<file path="src/rtl/reg_file_if.sv">
// Register-file access bus: decode-side read ports, writeback-side write port
// and the debug write counter.
interface reg_file_if #(
  parameter int XLEN = 32,
  parameter int AW   = 5
);
  logic [AW-1:0]   rs1_addr;
  logic [AW-1:0]   rs2_addr;
  logic [XLEN-1:0] rs1_data;
  logic [XLEN-1:0] rs2_data;
  logic            we;
  logic [AW-1:0]   rd_addr;
  logic [XLEN-1:0] rd_data;
  logic [15:0]     wr_count;

  // Pipeline side: issues read indices and writeback, observes read data.
  modport master (
    output rs1_addr, rs2_addr, we, rd_addr, rd_data,
    input  rs1_data, rs2_data, wr_count
  );

  // Register file side.
  modport slave (
    input  rs1_addr, rs2_addr, we, rd_addr, rd_data,
    output rs1_data, rs2_data, wr_count
  );
endinterface

</file>
<file path="src/rtl/reg_file.sv">
// RV32I integer register file: NREGS x XLEN storage, one synchronous write
// port, two combinational read ports with write-first bypass, x0 reads zero.
module reg_file #(
  parameter int XLEN  = 32,
  parameter int NREGS = 32,
  parameter int AW    = 5
) (
  input logic         clk,
  input logic         rst,
  reg_file_if.slave   bus
);

  logic [XLEN-1:0] regs [NREGS];
  logic [15:0]     wr_count_q;
  logic            wr_hit;

  // Saturating increment for the debug write counter; holds at all-ones.
  function automatic logic [15:0] sat_inc(input logic [15:0] v);
    if (v == 16'hFFFF) return v;
    return v + 16'd1;
  endfunction

  // Read mux: x0 is zero, a live write to the same index wins over storage.
  function automatic logic [XLEN-1:0] read_port(
    input logic [AW-1:0]   a,
    input logic            hit,
    input logic [AW-1:0]   wa,
    input logic [XLEN-1:0] wd,
    input logic [XLEN-1:0] stored
  );
    if (a == '0)            return '0;
    if (hit && (a == wa))   return wd;
    return stored;
  endfunction

  // A write commits only with rst low and a non-zero destination.
  always_comb begin
    wr_hit = bus.we && (bus.rd_addr != '0) && !rst;
  end

  // Storage update: reset clears everything, otherwise load the addressed entry.
  always_ff @(posedge clk) begin
    if (rst) begin
      for (int i = 0; i < NREGS; i++) regs[i] <= '0;
    end else if (wr_hit) begin
      regs[bus.rd_addr] <= bus.rd_data;
    end
  end

  // Committed-write counter, saturating rather than wrapping.
  always_ff @(posedge clk) begin
    if (rst)         wr_count_q <= '0;
    else if (wr_hit) wr_count_q <= sat_inc(wr_count_q);
  end

  // Combinational read ports.
  always_comb begin
    bus.rs1_data = read_port(bus.rs1_addr, wr_hit, bus.rd_addr, bus.rd_data,
                             regs[bus.rs1_addr]);
    bus.rs2_data = read_port(bus.rs2_addr, wr_hit, bus.rd_addr, bus.rd_data,
                             regs[bus.rs2_addr]);
  end

  assign bus.wr_count = wr_count_q;

endmodule
</file>
<file path="src/flat_wrapper.sv">
// flat-port wrapper written by rule: the top's interface ports become plain ports
module reg_file_flat 
#(
  parameter int XLEN  = 32,
  parameter int NREGS = 32,
  parameter int AW    = 5
)
  (clk, rst, bus_rs1_addr, bus_rs2_addr, bus_we, bus_rd_addr, bus_rd_data, bus_rs1_data, bus_rs2_data, bus_wr_count);
  reg_file_if #(.XLEN(XLEN), .AW(AW)) bus_i ();
  input logic clk;
  input logic rst;
  input wire logic [$bits(bus_i.rs1_addr)-1:0] bus_rs1_addr;
  input wire logic [$bits(bus_i.rs2_addr)-1:0] bus_rs2_addr;
  input wire logic [$bits(bus_i.we)-1:0] bus_we;
  input wire logic [$bits(bus_i.rd_addr)-1:0] bus_rd_addr;
  input wire logic [$bits(bus_i.rd_data)-1:0] bus_rd_data;
  output wire logic [$bits(bus_i.rs1_data)-1:0] bus_rs1_data;
  output wire logic [$bits(bus_i.rs2_data)-1:0] bus_rs2_data;
  output wire logic [$bits(bus_i.wr_count)-1:0] bus_wr_count;
  assign bus_i.rs1_addr = bus_rs1_addr;
  assign bus_i.rs2_addr = bus_rs2_addr;
  assign bus_i.we = bus_we;
  assign bus_i.rd_addr = bus_rd_addr;
  assign bus_i.rd_data = bus_rd_data;
  assign bus_rs1_data = bus_i.rs1_data;
  assign bus_rs2_data = bus_i.rs2_data;
  assign bus_wr_count = bus_i.wr_count;
  reg_file #(.XLEN(XLEN), .NREGS(NREGS), .AW(AW)) u_core (.clk(clk), .rst(rst), .bus(bus_i));
endmodule
</file>
<file path="config.mk">
export PLATFORM = asap7
export DESIGN_NAME = reg_file_flat
export DESIGN_NICKNAME = d
export VERILOG_FILES = /design/src/rtl/reg_file_if.sv /design/src/rtl/reg_file.sv /design/src/flat_wrapper.sv
export SDC_FILE = /design/constraint.sdc
export NUM_CORES = 2
export LEC_CHECK = 0
export BUFFER_PORTS_ARGS = -buffer_cell BUFx4_ASAP7_75t_R
export CORE_MARGIN = 1.5
export CORE_UTILIZATION = 64
export CORNER = BC
export DETAILED_ROUTE_END_ITERATION = 8
export GPL_ROUTABILITY_DRIVEN = 0
export PLACE_DENSITY_LB_ADDON = 0.2
export SLEW_MARGIN = 15
export SYNTH_ARGS = -nofsm -noshare
export SYNTH_HDL_FRONTEND = slang
export SYNTH_SLANG_ARGS = --single-unit
</file>
<file path="constraint.sdc">
# times in ps, capacitances in fF
create_clock -name clk -period 544 [get_ports clk]
set_input_delay 54.4 -clock clk [delete_from_list [all_inputs] [get_ports clk]]
set_output_delay 54.4 -clock clk [all_outputs]
set_load 1 [all_outputs]
</file>
# After elaboration in Yosys (flattened, before gate mapping)
# Memory sizes are Yosys's and may differ from the RTL's.
# Cells that the tools add are included.
# W data, S select, Z words.
[classes]
addsub = 1
reduce_logical = 10
n_eq_ne = 4
muxes = 26
[op_table]
columns = ["operator", "count"]
rows = [
  ["$mux W32", 9],
  ["$reduce_or A32 Y1", 1],
  ["$add A16 B1 Y16 const B", 1],
  ["$eq A16 B16 Y1 const B", 1],
  ["$mux W16", 1],
  ["$mux W1", 15],
  ["$eq A5 B5 Y1", 2],
  ["$logic_not A5 Y1", 2],
  ["$mux W5", 1],
  ["$reduce_bool A5 Y1", 1],
  ["$logic_and A1 B1 Y1", 4],
  ["$ne A2 B2 Y1 const B", 1],
  ["$reduce_and A2 Y1", 1],
  ["$logic_not A1 Y1", 1],
]
[totals]
output_inout_bits = 80
inputBits = 50
regBits = 16
ram_bits = 1024
memories = 1
[memory_table]
columns = ["name", "depth", "width", "read_ports", "rd_clocked_by_memory_dff", "wr", "line", "source"]
rows = [
  ["u_core.regs", 32, 32, 2, 0, 32, "reg_file.sv:13", "logic [XLEN-1:0] regs [NREGS];"],
]

# Logic depth before layout (Yosys ltp)
[depth]
depth_word = 8
depth_mapped = 10
ltp_nobuf = 6

# Worst setup path after synthesis
# No wires, ideal clock.
[synth_timing]
path_kind = "input-to-output"
startpoint = "input bus_rs2_addr[0]"
endpoint = "output bus_rs2_data[6]"
slack_ps = 251.2
arrival_time_ps = 238.4
n_path_buf = 4
cell_stages = 9
cell_sequence = "BUFx3 > BUFx6f > BUFx4f > BUFx3 > NAND2x1 > OA211x2 > OR5x1 > AO21x1 > OA211x2"
[synth_via]
elab_chain_cells = 6
elab_cells_between_ends = 10
[synth_lines]
columns = ["item", "line", "source"]
rows = [
  ["start: declaration", "flat_wrapper.sv:13", "input wire logic [$bits(bus_i.rs2_addr)-1:0] bus_rs2_addr;"],
  ["branches (longest 5 deep; another with $mem_v2 Z32 W32)", "--", ""],
  ["$mux W32 (*)", "reg_file.sv:32", "if (hit && (a == wa)) return wd;"],
  ["end: declaration", "flat_wrapper.sv:18", "output wire logic [$bits(bus_i.rs2_data)-1:0] bus_rs2_data;"],
]
# Every way passes the cells marked *. The select of a mux whose other input is x is not followed.

# Worst setup path in the final report
[layout_timing]
startpoint = "input bus_rs1_addr[0]"
endpoint = "output bus_rs1_data[30]"
[layout_via]
elab_chain_cells = 6
elab_cells_between_ends = 10
[layout_lines]
columns = ["item", "line", "source"]
rows = [
  ["start: declaration", "flat_wrapper.sv:12", "input wire logic [$bits(bus_i.rs1_addr)-1:0] bus_rs1_addr;"],
  ["branches (longest 5 deep; another with $mem_v2 Z32 W32)", "--", ""],
  ["$mux W32 (*)", "reg_file.sv:32", ""],
  ["end: declaration", "flat_wrapper.sv:17", "output wire logic [$bits(bus_i.rs1_data)-1:0] bus_rs1_data;"],
]
# Marks and branches as above.

==> summary.md <==
| Metric | Value |
|---|---|
| Area of the mapped netlist | `883.5 sq um` |
| Register Area | `slightly below 300 sq um` |
| Worst path cell trace | `BUFx12 > XNOR2x2 > AND4x2 > NOR2x1 > BUFx3 > AND3x1 > OR3x1 > BUFx4` |
| Tot Pwr | `between 6 and 7 mW` |
| Worst slew pin tran | `355.4 ps` |
| Crit-path max FO | `between 100 and 150` |
| Vias | `71,440` |
| CTS buffer count | `53` |
| CP peak stage delay | `72 ps` |
| Critical Path AT | `464 ps` |
| Simple-gate share of the synthesized area | `14.69%` |
| Peak VDD IR | `5.706 mV` |
| Pins Over Slew Limit | `52` |
| H-tree levels | `2` |
| Core area | `about 1400 sq um` |
| Yosys warns | `1` |
| Syn Area/Cell | `between 0.1 and 0.15 sq um` |
| Drt pass-1 iters | `7` |
| Total Wirelength | `between 20 and 30 mm` |
| Kind of critical path | `input port to output port` |
| Total gr overflow | `0` |
| Post-synthesis cell type count | `40` |
| Worst Setup End Kind | `output port` |
| Die area | `1612 sq um` |
| GRT Total Usage | `just under 20%` |
| Ratio of cells with drive above 1 in the final layout | `38.19%` |
| Achievable frequency | `around 1900 MHz` |
| Longest Clk Path Bufs | `3` |
| Hold crit path type | `input port to register` |
| Post-Synthesis Cells | `7,214` |
| Die H | `approximately 40 um` |
| Final Cell Area | `a little under 900 sq um` |
| Count of clock tree sinks | `between 1,000 and 1,500` |
| Routed wire length per instance | `about 3.8 um` |
| Hpwl dp | `approximately 16 mm` |
| XOR/XNOR share of the synthesized area | `less than 1%` |
| Pwr dens | `about 7000 nW/um^2` |
| Area Growth Syn to Fin | `0.8829%` |
| Crit path time final | `slightly above 500 ps` |
| Multi-input gate area | `slightly above 500 sq um` |
| Max-cap violations | `0` |
| Worst path setup slack after routing | `about 26 ps` |
| Ant diodes | `0` |
| Layout Cells excl Fill | `7,144` |
| Layout filler cell count | `between 7,000 and 8,000` |
| Compound-Gate Fraction of Synth Area | `a little over two fifths` |
| Hold slack | `around 5.0 ps` |
| #FFs+latches synth | `roughly 1,000` |
| CTS tree | `built` |
| Static Leak | `~630 nW` |
| Final setup fails | `0` |
| Chip width | `40.15 um` |
| Slowest CP cell | `NOR2x1` |
| Worst slack, placed | `about 79 ps` |
| Cell row count | `about 140` |
| CP delay by family, top | `simple AND/OR/NAND/NOR gates` |
| Slew HR | `-11.07%` |
| Port Buffers | `around 130` |
| M4 routed WL | `~5.3 mm` |
| Status | `finished, violations left` |
| Starting Density | `64.38%` |
| Dpl cell area | `a little under 900 sq um` |
| Seq/Total Area, Yosys | `about a third` |
| Fin crit share | `a little over nine tenths` |
| First-pass GRT wire length | `37.96 mm` |
| Bufs and invs on worst path | `3` |
| Placed cell count | `between 7,000 and 8,000` |
| Startpoint types | `input port` |
| Largest net degree at the start of global routing | `roughly 130` |
| Clock Skew | `roughly 4.3 ps` |
| RSZ-0062 raised after global routing | `false` |
| M2 WL | `7.897 mm` |
| Worst-path clk slew | `~17 ps` |
| DRC | `0` |
| Largest family of logic cells by synthesized area | `compound AO/OA/AOI/OAI gates` |
| M3 wire len | `12.95 mm` |
| Vias in the first global route | `just under 60,000` |
| Setup_tns | `0 ps` |
| Final ANT Viol Nets | `0` |
| Worst skew pair latency | `86 ps` |
| Fraction of the mapped netlist area in adder cells | `0%` |
| Violated checks | `slew limit` |
| Critical Path RT | `just under 500 ps` |
| Nets@finish | `6,809` |
| Drt via density | `~10` |
| Final Util | `64.95%` |
| CTS Root Buffer Type | `BUFx8` |
| Starting DRT DRC Count | `around 2,100` |
| Syn Nets | `slightly above 7,000` |
| Hold Vio Cnt, Final | `0` |
| Ports | `130` |
[repair_timing]
item                       4_1_cts  5_1_grt
hold endpoints to repair        22        0
setup endpoints to repair        0        0
hold buffers                     2        0
setup buffers                    0        0
resized for setup                0        0
[path summary, 6_finish.rpt]
check                                                           from                                   end  slack (ps)  cells past startpoint
worst max-delay path                                 bus_rs1_addr[0]                      bus_rs1_data[30]          26                      8
worst min-delay path                                 bus_rd_data[21]     u_core.regs[26][21]$_SDFFCE_PN0P_           5                      2
worst max register to register   u_core.bus.wr_count[0]$_SDFFE_PP0P_  u_core.bus.wr_count[14]$_SDFFE_PP0P_         309                      6
worst min register to register  u_core.bus.wr_count[13]$_SDFFE_PP0P_  u_core.bus.wr_count[13]$_SDFFE_PP0P_          42                      1
[flip-flops by register name, indices dropped and copies added, names as in the netlist]
register and count:
u_core.regs 992, u_core.bus.wr_count 16
[where the power goes]
group	total [mW]	internal (mW)	switching, mW
clock	2.25	1.19	1.06
sequential	2.88	2.84	0.0366
combinational	1.03	0.446	0.582
total	6.16	4.47	1.68
[cell type report]
cell class                      instances  area share [%]
Multi-Input combinational cell       4804           56.53
Sequential cell                      1008           32.98
Timing Repair Buffer                  308           3.794
Inverter                              584           2.884
Clock buffer                           83           2.524
Tap cell                              343           1.122
Clock inverter                         14          0.1685
[placed cells by master (no fill, tap or decap), types with 7 or more instances in the layout]
cell and instances:
OA21x2 1101, DFFHQNx1 1008, OAI21x1 854, OA211x2 778
NAND2x1 744, INVx1 577, AO21x1 325, OR3x1 172
AND2x2 165, AO32x1 141, BUFx4 125, OR4x1 108
BUFx3 104, AND3x1 100, BUFx6f 71, OR2x2 70
BUFx16f 52, AO221x1 38, OAI22x1 35, OR5x1 31
NAND2x2 27, AOI211x1 23, XNOR2x2 13, NOR2x1 13
INVx3 12, AOI22x1 11, BUFx4f 11, BUFx12 11
AOI221x1 9, AO222x2 9, BUFx2 7
[cells by family (layout without fill, tap and decap cells)]
family | after synthesis | after routing
simple gates | 1442 | 1442
flops | 1008 | 1008
compound gates | 3349 | 3349
buf+inv | 1402 | 989
xor+xnor | 13 | 13
[synth_stat cells (all sizes together)]
cell    instances  share of area, %
NAND3           1             0.018
NOR2           14              0.14
AOI21           1             0.013
NAND2         771               7.7
OA21         1101                13
AND4            7             0.083
OR2            70              0.69
AO22            6             0.089
AO221          38              0.63
OA211         778                10
AOI211         23              0.46
AND5            1             0.033
NOR3            1             0.018
DFFHQN       1008                33
OAI21         854                11
AO222           9              0.18
AO32          141               1.9
AOI221          9              0.21
BUF           818               6.9
OR3           172               1.7
AO211           1             0.026
AND2          165               1.6
OAI22          35              0.58
AOI22          11              0.18
OR4           108               1.2
AND3          101               1.0
OA22            6             0.099
AO33            4             0.066
OR5            31              0.41
AO21          325               3.2
OA33            6             0.099
AO31            1             0.026
INV           584               2.9
XNOR2          13              0.24
[worst reg2reg max path: cells and delay by family, from the launching register on]
family	cells	stage delay, ps
xor gates and xnor gates	1	23
and+or+nand+nor	5	157
DFF	1	50
[per-layer routing]
layer / vias to the layer above / share of wire (%) / global-route usage [%]
M2: 38650 / 29 / 42.49
M3: 7347 / 48 / 39.31
M4: 794 / 20 / 7.965
M5: 31 / 3.5 / 4.067
M6: 8 / 0.11 / 0.01516
M7: - / 0.059 / 0.1131
M1: 24610 / - / -
No activity file was read; power rests on OpenSTA's default activity.
